===== config.mk =====
export PLATFORM = ihp-sg13g2
export DESIGN_NAME = pipe_hazard_ctrl
export DESIGN_NICKNAME = d
export VERILOG_FILES = /design/src/rtl/pipe_hazard_ctrl.sv
export SDC_FILE = /design/constraint.sdc
export NUM_CORES = 1
export LEC_CHECK = 0
export BUFFER_PORTS_ARGS = -buffer_cell sg13g2_buf_2
export CORE_UTILIZATION = 50
export DETAILED_ROUTE_END_ITERATION = 8
export PLACE_DENSITY = 0.82
export REMOVE_ABC_BUFFERS = 1
export SYNTH_ARGS = -nofsm -noshare
export SYNTH_HDL_FRONTEND = slang
export SYNTH_SLANG_ARGS = --single-unit

===== constraint.sdc =====
create_clock -name clk -period 1.45 [get_ports clk]
set_clock_uncertainty 0.1 [all_clocks]
set_input_delay 0.29 -clock clk [delete_from_list [all_inputs] [get_ports clk]]
set_output_delay 0.29 -clock clk [all_outputs]
set_load 0.005 [all_outputs]

===== src/rtl/pipe_hazard_ctrl.sv =====
// Pipeline sequencing controller for the 5-stage MIPS-lite core.
// Freezes on data-memory wait, bubbles on load-use, flushes on taken branch.
module pipe_hazard_ctrl #(
    parameter int MAX_WAIT = 8,
    parameter int CNT_W    = 16
) (
    input  logic             clk,
    input  logic             rst,
    input  logic [4:0]       id_rs,
    input  logic [4:0]       id_rt,
    input  logic             id_uses_rt,
    input  logic             id_branch_taken,
    input  logic             ex_memread,
    input  logic [4:0]       ex_wn,
    input  logic             mem_memread,
    input  logic             mem_memwrite,
    input  logic             mem_ready,
    output logic             pc_en,
    output logic             ifid_en,
    output logic             ifid_flush,
    output logic             idex_en,
    output logic             idex_bubble,
    output logic             exmem_en,
    output logic             memwb_bubble,
    output logic             mem_timeout,
    output logic [CNT_W-1:0] stall_cnt
);

    typedef enum logic [1:0] {
        RUN      = 2'd0,
        MEM_WAIT = 2'd1,
        HALT     = 2'd2
    } state_t;

    localparam logic [7:0] WAIT_LAST = 8'(MAX_WAIT - 1);

    state_t           state_q, state_d;
    logic [7:0]       wait_q, wait_d;
    logic             timeout_q, timeout_d;
    logic [CNT_W-1:0] cnt_q;

    logic mem_busy;
    logic load_use;
    logic rs_hit;
    logic rt_hit;
    logic freeze;
    logic lu_sel;
    logic br_sel;

    assign mem_busy = (mem_memread | mem_memwrite) & ~mem_ready;

    assign rs_hit   = (ex_wn == id_rs);
    assign rt_hit   = id_uses_rt & (ex_wn == id_rt);
    assign load_use = ex_memread & (ex_wn != 5'd0) & (rs_hit | rt_hit);

    // Mutually exclusive selects so the decoder below is truly one-hot.
    assign freeze = (state_q == HALT) | mem_busy;
    assign lu_sel = ~freeze & load_use;
    assign br_sel = ~freeze & ~load_use & id_branch_taken;

    always_ff @(posedge clk or posedge rst) begin
        if (rst) begin
            state_q   <= RUN;
            wait_q    <= 8'd0;
            timeout_q <= 1'b0;
        end else begin
            state_q   <= state_d;
            wait_q    <= wait_d;
            timeout_q <= timeout_d;
        end
    end

    always_comb begin
        state_d   = state_q;
        wait_d    = wait_q;
        timeout_d = timeout_q;
        unique case (state_q)
            RUN: begin
                if (mem_busy) begin
                    wait_d = 8'd1;
                    if (MAX_WAIT == 1) begin
                        state_d   = HALT;
                        timeout_d = 1'b1;
                    end else begin
                        state_d = MEM_WAIT;
                    end
                end
            end
            MEM_WAIT: begin
                // Ready or withdrawn access both release the wait.
                if (!mem_busy) begin
                    state_d = RUN;
                    wait_d  = 8'd0;
                end else if (wait_q == WAIT_LAST) begin
                    state_d   = HALT;
                    timeout_d = 1'b1;
                end else begin
                    wait_d = wait_q + 8'd1;
                end
            end
            HALT: begin
                state_d = HALT;
            end
            default: begin
                state_d = RUN;
                wait_d  = 8'd0;
            end
        endcase
    end

    always_comb begin
        pc_en        = 1'b1;
        ifid_en      = 1'b1;
        ifid_flush   = 1'b0;
        idex_en      = 1'b1;
        idex_bubble  = 1'b0;
        exmem_en     = 1'b1;
        memwb_bubble = 1'b0;
        unique case (1'b1)
            freeze: begin
                pc_en        = 1'b0;
                ifid_en      = 1'b0;
                idex_en      = 1'b0;
                exmem_en     = 1'b0;
                memwb_bubble = 1'b1;
            end
            lu_sel: begin
                pc_en       = 1'b0;
                ifid_en     = 1'b0;
                idex_bubble = 1'b1;
            end
            br_sel: begin
                ifid_flush = 1'b1;
            end
            default: begin
                pc_en = 1'b1;
            end
        endcase
    end

    // Halt cycles are not counted; the counter sticks at all-ones.
    always_ff @(posedge clk or posedge rst) begin
        if (rst) begin
            cnt_q <= '0;
        end else if ((state_q != HALT) && !pc_en && (cnt_q != '1)) begin
            cnt_q <= cnt_q + 1'b1;
        end
    end

    assign mem_timeout = timeout_q;
    assign stall_cnt   = cnt_q;

endmodule


==> run metrics, run 1 <==
pwr/cell area 507 nW/um^2; Worst slew margin 90.9%; FF-to-FF Start state_q[0]; Peak VDD IR 0.00512 V; Final ANT Viol Nets 0; ratio of final minimum period to clock period 105%; Mapped Area 2690 sq um; RR Endpoint stall_cnt[3]; fin crit period 1520 ps; status finished, violations left; Post-Synthesis Cells 156; initial antenna violation count 0; Core Rows 19; Final Total Pwr 1.80 mW; CP arrival 1130 ps; largest net degree at the start of global routing 9; Crit. Startpoint ex_wn[0]; top cell type's share of synthesized area 49.2%; Hold Crit Endpoint mem_timeout; global-route wire length before repair 9.32 mm; Clock Pin Slew Worst Setup and Hold Paths 50 ps; hold depth 1; Final Hold Viols 0; area of the multi-input gates 1320 sq um; Starting Density 51.3%; tap cells 0; Worst setup SP type input pin; cell taking the most area after synthesis dfrbpq_1; DR pass1 iterations 4; DRC errors left 0; CP required 1060 ps; number of global-route vias before repair 1479; storage element area 1330 sq um; min-delay src mem_timeout; DRT Metal2 WL 3.18 mm; Die Area 11700 sq um; worst skew pair latency 200 ps; Setup WS pre-CTS -160 ps; sum of negative setup slack -196 ps; path category of the worst min-delay check reg -> reg; final RePlAce weighted congestion 0.581; port bufs 46; Reg2Reg Depth 8; failing checks negative setup slack; starting DRC count in detailed routing 97; fillers 260; die width 108 microns; ys flop type dfrbpq_1; Final Instance Area 3550 sq um; maxcap violations 0; crit path kind in -> out; Synth area leaders dfrbpq_1, xnor2_1, o21ai_1; Ys Warns 1; pins over their fanout limit 0; RSZ-0062 raised after global routing true; Setup WS post-layout -67.7 ps; H-tree depth 2; Antenna diodes 0; final net count 266; CP max FO 3; num ports 47; top cells by count, synth dfrbpq_1, o21ai_1, xnor2_1; DP Area 3290 sq um; clock sink count 27; R2R setup slack 90 ps; Yosys reg bits 27; CTS buffer count 5; Seq/Total Area, Yosys 49.2%; area grow syn2layout 31.9%; routed wire length 5.60 mm; Critical Path Sink Type output pin; post-DR vias/cell 5.64; final setup fails 3; most frequent cell after synthesis dfrbpq_1; share of cells above drive strength 1 27.3%; Core Box Area 5240 sq um; DP HPWL 4.20 mm; Distinct cells, synth 33; Vias 1364; routed wl Metal4 73 microns; Congestion Overflow GR 0; Post-Syn Area per Cell 17.2 sq um; Die Height 108 microns; CTS root buf buf_4; gr usage total 7.00%; CTS tree built; Max Root-Sink Buffers 2; Leakage 128 nW; uppermost routed layer Metal4; Fmax achieved 659 MHz; Slew Viols, Final 0; Worst-Margin Slew 227 ps; Routed WL per cell 23.1 microns; wire length on Metal3 2.35 mm
## flip-flops by register name, summed over array words and instances, names as in the netlist
signal and cells:
mem_timeout 1, state_q 2, stall_cnt 16, wait_q 8
## metal layers
metal / vias to the layer above / track usage (%)
Metal4: 0 / 0.447
Metal2: 607 / 18.6
Metal3: 18 / 10.2
Metal1: 739 / -
Metal5: - / 0
## worst max-delay path, cell delays in order
cell and delay [ps]:
buf_2 80, xor2_1 110, nor4_2 160, a22oi_1 120, o21ai_1 150, inv_1 70, buf_1 80, buf_2 80
## how the worst max path moves through the flow
stage | endpoint | slack, ps | cells past startpoint
5_1_grt | ifid_en | -160 | 8
3_3_place_gp | pc_en | -80 | 8
4_1_cts | ifid_en | -5 | 8
6_report | ifid_en | -70 | 8
2_1_floorplan | stall_cnt[10] | -20 | 7
3_5_place_dp | ifid_en | -160 | 8
## layout make-up
cell class | instances | share of cell area [%]
clock buffers | 5 | 2.05
clock inverters | 1 | 0.154
inverters | 5 | 0.819
multi-input cells | 120 | 37.3
flip-flops and latches | 27 | 37.4
repair buffers | 84 | 22.3
## report_power, final
part           switching [mW]  total (mW)  internal, mW
logic                   0.177       0.356         0.179
registers              0.0301        1.16          1.13
clock network           0.151       0.280         0.130
total                   0.358        1.80          1.44
## through the flow
stage | cells | hold WS [ps] | utilization [%]
floorplan | 152 | 171 | -
global placement | 229 | 172 | 62.8
detailed placement | 229 | 178 | 62.8
CTS | 246 | 192 | 67.8
global route | 242 | 201 | 67.7
finish | 242 | 190 | 67.7
## cells by family after synthesis
logic type	share of synthesized area, %
buffers and inverters	3.04
AND/OR/NAND/NOR	25.1
flip-flops	49.2
AO/OA/AOI/OAI	9.52
multiplexers	0.675
XOR/XNOR	12.4
## repair_timing
| action | 4_1_cts | 5_1_grt |
|---|---|---|
| gates cloned | 0 | 0 |
| hold buffers | 0 | 0 |
| setup buffers | 11 | 5 |
| setup endpoints to repair | 4 | 18 |
| pin swaps | 9 | 8 |
| resized for setup | 8 | 4 |
## layout by cell type (no fill, tap or decap)
cell      instances
a21o_1            2
a21oi_1           3
a221oi_1          2
a22oi_1           1
and2_1            6
and3_1            1
and4_1            3
buf_1            37
buf_16            1
buf_2            42
buf_4             5
buf_8             4
dfrbpq_1         25
dfrbpq_2          2
inv_1             5
inv_2             1
mux2_1            1
nand2_1          11
nand2b_1          3
nand2b_2          1
nand3_1          11
nand3b_1          1
nand4_1           8
nor2_1            7
nor2_2            2
nor2b_1           6
nor2b_2           1
nor3_2            3
nor4_1            1
nor4_2            2
o21ai_1          18
or2_1             1
or3_2             1
or4_2             1
xnor2_1          12
xor2_1           11
No activity file was read; power rests on OpenSTA's default activity.
==> run 2, diff against run 1 <==
--- a/config.mk
+++ b/config.mk
@@ -8,7 +8,7 @@
 export BUFFER_PORTS_ARGS = -buffer_cell sg13g2_buf_2
 export CORE_UTILIZATION = 50
 export DETAILED_ROUTE_END_ITERATION = 8
-export PLACE_DENSITY = 0.82
+export PLACE_DENSITY_LB_ADDON = 0.25
 export REMOVE_ABC_BUFFERS = 1
 export SYNTH_ARGS = -nofsm -noshare
 export SYNTH_HDL_FRONTEND = slang
==> run metrics, run 2 (synthesis results as in run 1) <==
maxcap violations 0; CTS root buf buf_4; CP required 1060 ps; post-layout util 68.5%; Fmax achieved 658 MHz; Critical Path Sink Type output pin; Final Hold Viols 0; DP Area 3260 sq um; Setup WS post-layout -69.5 ps; crit path kind in -> out; pwr/cell area 501 nW/um^2; initial antenna violation count 0; DP HPWL 4.44 mm; H-tree depth 2; Die Area 11700 sq um; CP arrival 1130 ps; largest net degree at the start of global routing 9; Core Box Area 5240 sq um; clock sink count 27; Final Total Pwr 1.80 mW; Starting Density 51.3%; path category of the worst min-delay check reg -> reg; DR pass1 iterations 4; area grow syn2layout 33.6%; final setup fails 4; RSZ-0062 raised after global routing true; port bufs 46; final net count 259; number of global-route vias before repair 1363; status finished, violations left; fillers 251; sum of negative setup slack -218 ps; gr usage total 6.65%; worst skew pair latency 190 ps; post-DR vias/cell 5.86; CTS buffer count 5; Worst setup SP type input pin; ratio of final minimum period to clock period 105%; share of cells above drive strength 1 28.1%; die width 108 microns; CP max FO 3; Congestion Overflow GR 0; Leakage 127 nW; Die Height 108 microns; tap cells 0; Worst slew margin 87.6%; Final ANT Viol Nets 0; routed wire length 5.73 mm; Routed WL per cell 24.4 microns; Peak VDD IR 0.00488 V; Slew Viols, Final 0; Worst-Margin Slew 311 ps; DRC errors left 0; Worst Hold Margin 193 ps; most frequent cells in the layout buf_2, buf_1, dfrbpq_1; Max Root-Sink Buffers 2; final RePlAce weighted congestion 0.581; pins over their fanout limit 0; global-route wire length before repair 8.79 mm; Final Instance Area 3590 sq um; commonest non-fill, non-tap cell in the layout buf_2; CTS tree built; Vias 1377; Core Rows 19; num ports 47; Antenna diodes 0; starting DRC count in detailed routing 62; fin crit period 1520 ps; failing checks negative setup slack; Clock Pin Slew Worst Setup and Hold Paths 50 ps; max reg flops 16
[run 2: cell count changes in the layout (fill, tap and decap cells not counted), sizes merged]
cell,delta
buf,-7
[run 2: where the power goes]
group	switching (mW)	internal (mW)	total (mW)
Combinational	0.159	0.181	0.341
Clock	0.149	0.130	0.279
Sequential	0.0449	1.13	1.18
[run 2: layer usage]
layer / global-route usage [%] / wire, microns
Metal4: 0 / 61
Metal5: 0 / 0
Metal3: 9.41 / 2430
Metal2: 18.5 / 3230
[run 2: worst paths after layout]
check | cells after the start | startpoint | slack [ps] | end
setup / recovery | 8 | ex_wn[2] | -70 | ifid_flush
hold / removal | 1 | mem_timeout | 190 | mem_timeout
setup reg to reg | 7 | stall_cnt[6] | 100 | stall_cnt[10]
hold reg to reg | 1 | mem_timeout | 190 | mem_timeout
max in group asynchronous | 3 | rst | 700 | stall_cnt[11]
min in group asynchronous | 2 | rst | 260 | stall_cnt[2]
[run 2: critical path, cell delays in order]
cell     delay (ps)
buf_16           60
xor2_1          110
nor4_2          190
a22oi_1         120
o21ai_1         140
inv_1            60
and2_1           80
buf_2            80
[run 2: timing repair]
item | CTS | global route
hold buffers | 0 | 0
hold endpoints to repair | 0 | 0
resized for setup | 8 | 9
cloned | 0 | 0
setup buffers | 4 | 3
endpoints found under the setup margin | 4 | 13
pin swaps | 8 | 13
[run 2: cell type report]
class	count	area, sq um	area share [%]
flip-flops and latches	27	1320	36.9
multi-input cells	120	1320	36.9
repair buffers	77	835	23.3
clock buffers	5	72.6	2.02
inverters	5	29.0	0.809
clock inverters	1	5.44	0.152
[run 2: stage by stage]
stage	std cells	setup WS, ps
floorplan	152	-19.8
global placement	224	-67.2
detailed placement	224	-156
CTS	233	-25.0
global route	235	-124
finish	235	-69.5
==> run 3, diff against run 2 <==
--- a/config.mk
+++ b/config.mk
@@ -8,6 +8,7 @@
 export BUFFER_PORTS_ARGS = -buffer_cell sg13g2_buf_2
 export CORE_UTILIZATION = 50
 export DETAILED_ROUTE_END_ITERATION = 8
+export MAX_ROUTING_LAYER = Metal4
 export PLACE_DENSITY_LB_ADDON = 0.25
 export REMOVE_ABC_BUFFERS = 1
 export SYNTH_ARGS = -nofsm -noshare
==> constraint.sdc (replaced) <==
create_clock -name clk -period 1.8 [get_ports clk]
set_clock_uncertainty 0.1 [all_clocks]
set_input_delay 0.36 -clock clk [delete_from_list [all_inputs] [get_ports clk]]
set_output_delay 0.36 -clock clk [all_outputs]
set_load 0.005 [all_outputs]
==> run metrics, run 3 (synthesis results as in run 1) <==
status completed; sum of negative setup slack 0 ps; ratio of final minimum period to clock period 94.1%; area grow syn2layout 20.2%; Core Box Area 5240 sq um; dpl cells 206; Max Root-Sink Buffers 2; pwr/cell area 433 nW/um^2; pins over their fanout limit 0; initial antenna violation count 0; maxcap violations 0; Final ANT Viol Nets 0; fin crit period 1690 ps; Peak VDD IR 0.0118 V; CP required 1340 ps; delay-heaviest family, CP simple AND/OR/NAND/NOR gates; Final Hold Viols 0; Crit. Startpoint ex_wn[1]; Slew Viols, Final 0; H-tree depth 2; RR Endpoint stall_cnt[7]; CP Cell Sequence buf_2, or4_2, o21ai_1, o21ai_1, inv_1, and2_1, buf_2; DRC errors left 0; share of cells above drive strength 1 28.6%; die width 108 microns; Leakage 145 nW; Starting Density 51.3%; Congestion Overflow GR 0; Worst setup SP type input pin; post-DR vias/cell 5.96; Critical Path Sink Type output pin; worst skew pair latency 190 ps; CTS buffer count 5; starting DRC count in detailed routing 42; CTS tree built; Final Instance Area 3230 sq um; path category of the worst min-delay check reg -> reg; port bufs 46; crit path kind in -> out; Worst path slowest cell or4_2; CTS Hold Bufs 0; DR pass1 iterations 4; num ports 47; Vias 1269; Die Height 108 microns; CTS root buf buf_4; CP peak stage delay 250 ps; CP arrival 1230 ps; final RePlAce weighted congestion 0.728; DP HPWL 4.32 mm; Worst-Margin Slew 314 ps; number of global-route vias before repair 1301; routed wire length 5.32 mm; gr usage total 8.99%; WP buf/inv 3; CP max FO 3; WP depth 7; Worst slew margin 87.5%; Antenna diodes 0; Die Area 11700 sq um; RSZ-0062 raised after global routing false; Core Rows 19; final net count 237; Fmax achieved 590 MHz; largest net degree at the start of global routing 9; commonest non-fill, non-tap cell in the layout buf_2; tap cells 0; most frequent cells in the layout buf_2, dfrbpq_1, o21ai_1; global-route wire length before repair 8.47 mm; clock sink count 27; max reg flops 16; Routed WL per cell 25.0 microns; Reg2Reg Depth 8; R2R setup slack 300 ps; final setup fails 0; crit path to ifid_flush; DP Area 3130 sq um; Layout Cells excl Fill 213; FF-to-FF Start state_q[0]; Clock Pin Slew Worst Setup and Hold Paths 50 ps
## run 3: repair_timing
action                                  CTS  global route
endpoints found under the setup margin    0             3
gates resized for setup                   0             2
setup buffers                             0             1
endpoints found under the hold margin     0             0
## run 3: worst min path at each step
stage                           start     endpoint  slack, ps  cells past startpoint
after floorplan           mem_timeout  mem_timeout        170                      1
after CTS                 mem_timeout  mem_timeout        190                      1
after detailed placement  mem_timeout  mem_timeout        180                      1
final                     mem_timeout  mem_timeout        190                      1
after global placement    mem_timeout  mem_timeout        180                      1
after global routing      mem_timeout  mem_timeout        210                      1
## run 3: cell type report
type,instances,area (sq um)
Clock buffer,5,72.6
Fill cell,265,2010
Inverter,5,29.0
Multi-Input combinational cell,120,1300
Timing Repair Buffer,55,499
Sequential cell,27,1320
Clock inverter,1,5.44
## run 3: report_power, final
part | switching, mW | internal [mW]
logic | 0.0863 | 0.108
clock network | 0.118 | 0.104
registers | 0.0683 | 0.913
## run 3: per-stage QoR
step           util, %  total power, mW  setup slack [ps]  hold slack, ps
3_3_place_gp      59.7             1.17               135             180
4_1_cts           61.1             1.41              43.6             194
6_report          61.6             1.40               105             190
2_1_floorplan        -             1.07               211             171
5_1_grt           61.6             1.46              5.55             212
3_5_place_dp      59.7             1.19              48.0             181
## run 3: worst reg2reg max path: cells and delay by family (launching register included)
family                 cells  stage delay (ps)
XOR/XNOR                   1              120
flip-flops                 1              220
buffers and inverters      2              210
AO/OA/AOI/OAI              2              220
AND/OR/NAND/NOR            3              510
## run 3: metal layers
metal	routed length [microns]	GRT usage, %	vias up
Metal1	-	-	683
Metal2	2900	17.3	569
Metal3	2350	9.41	17
Metal4	68	0.0813	0
Metal5	0	-	-
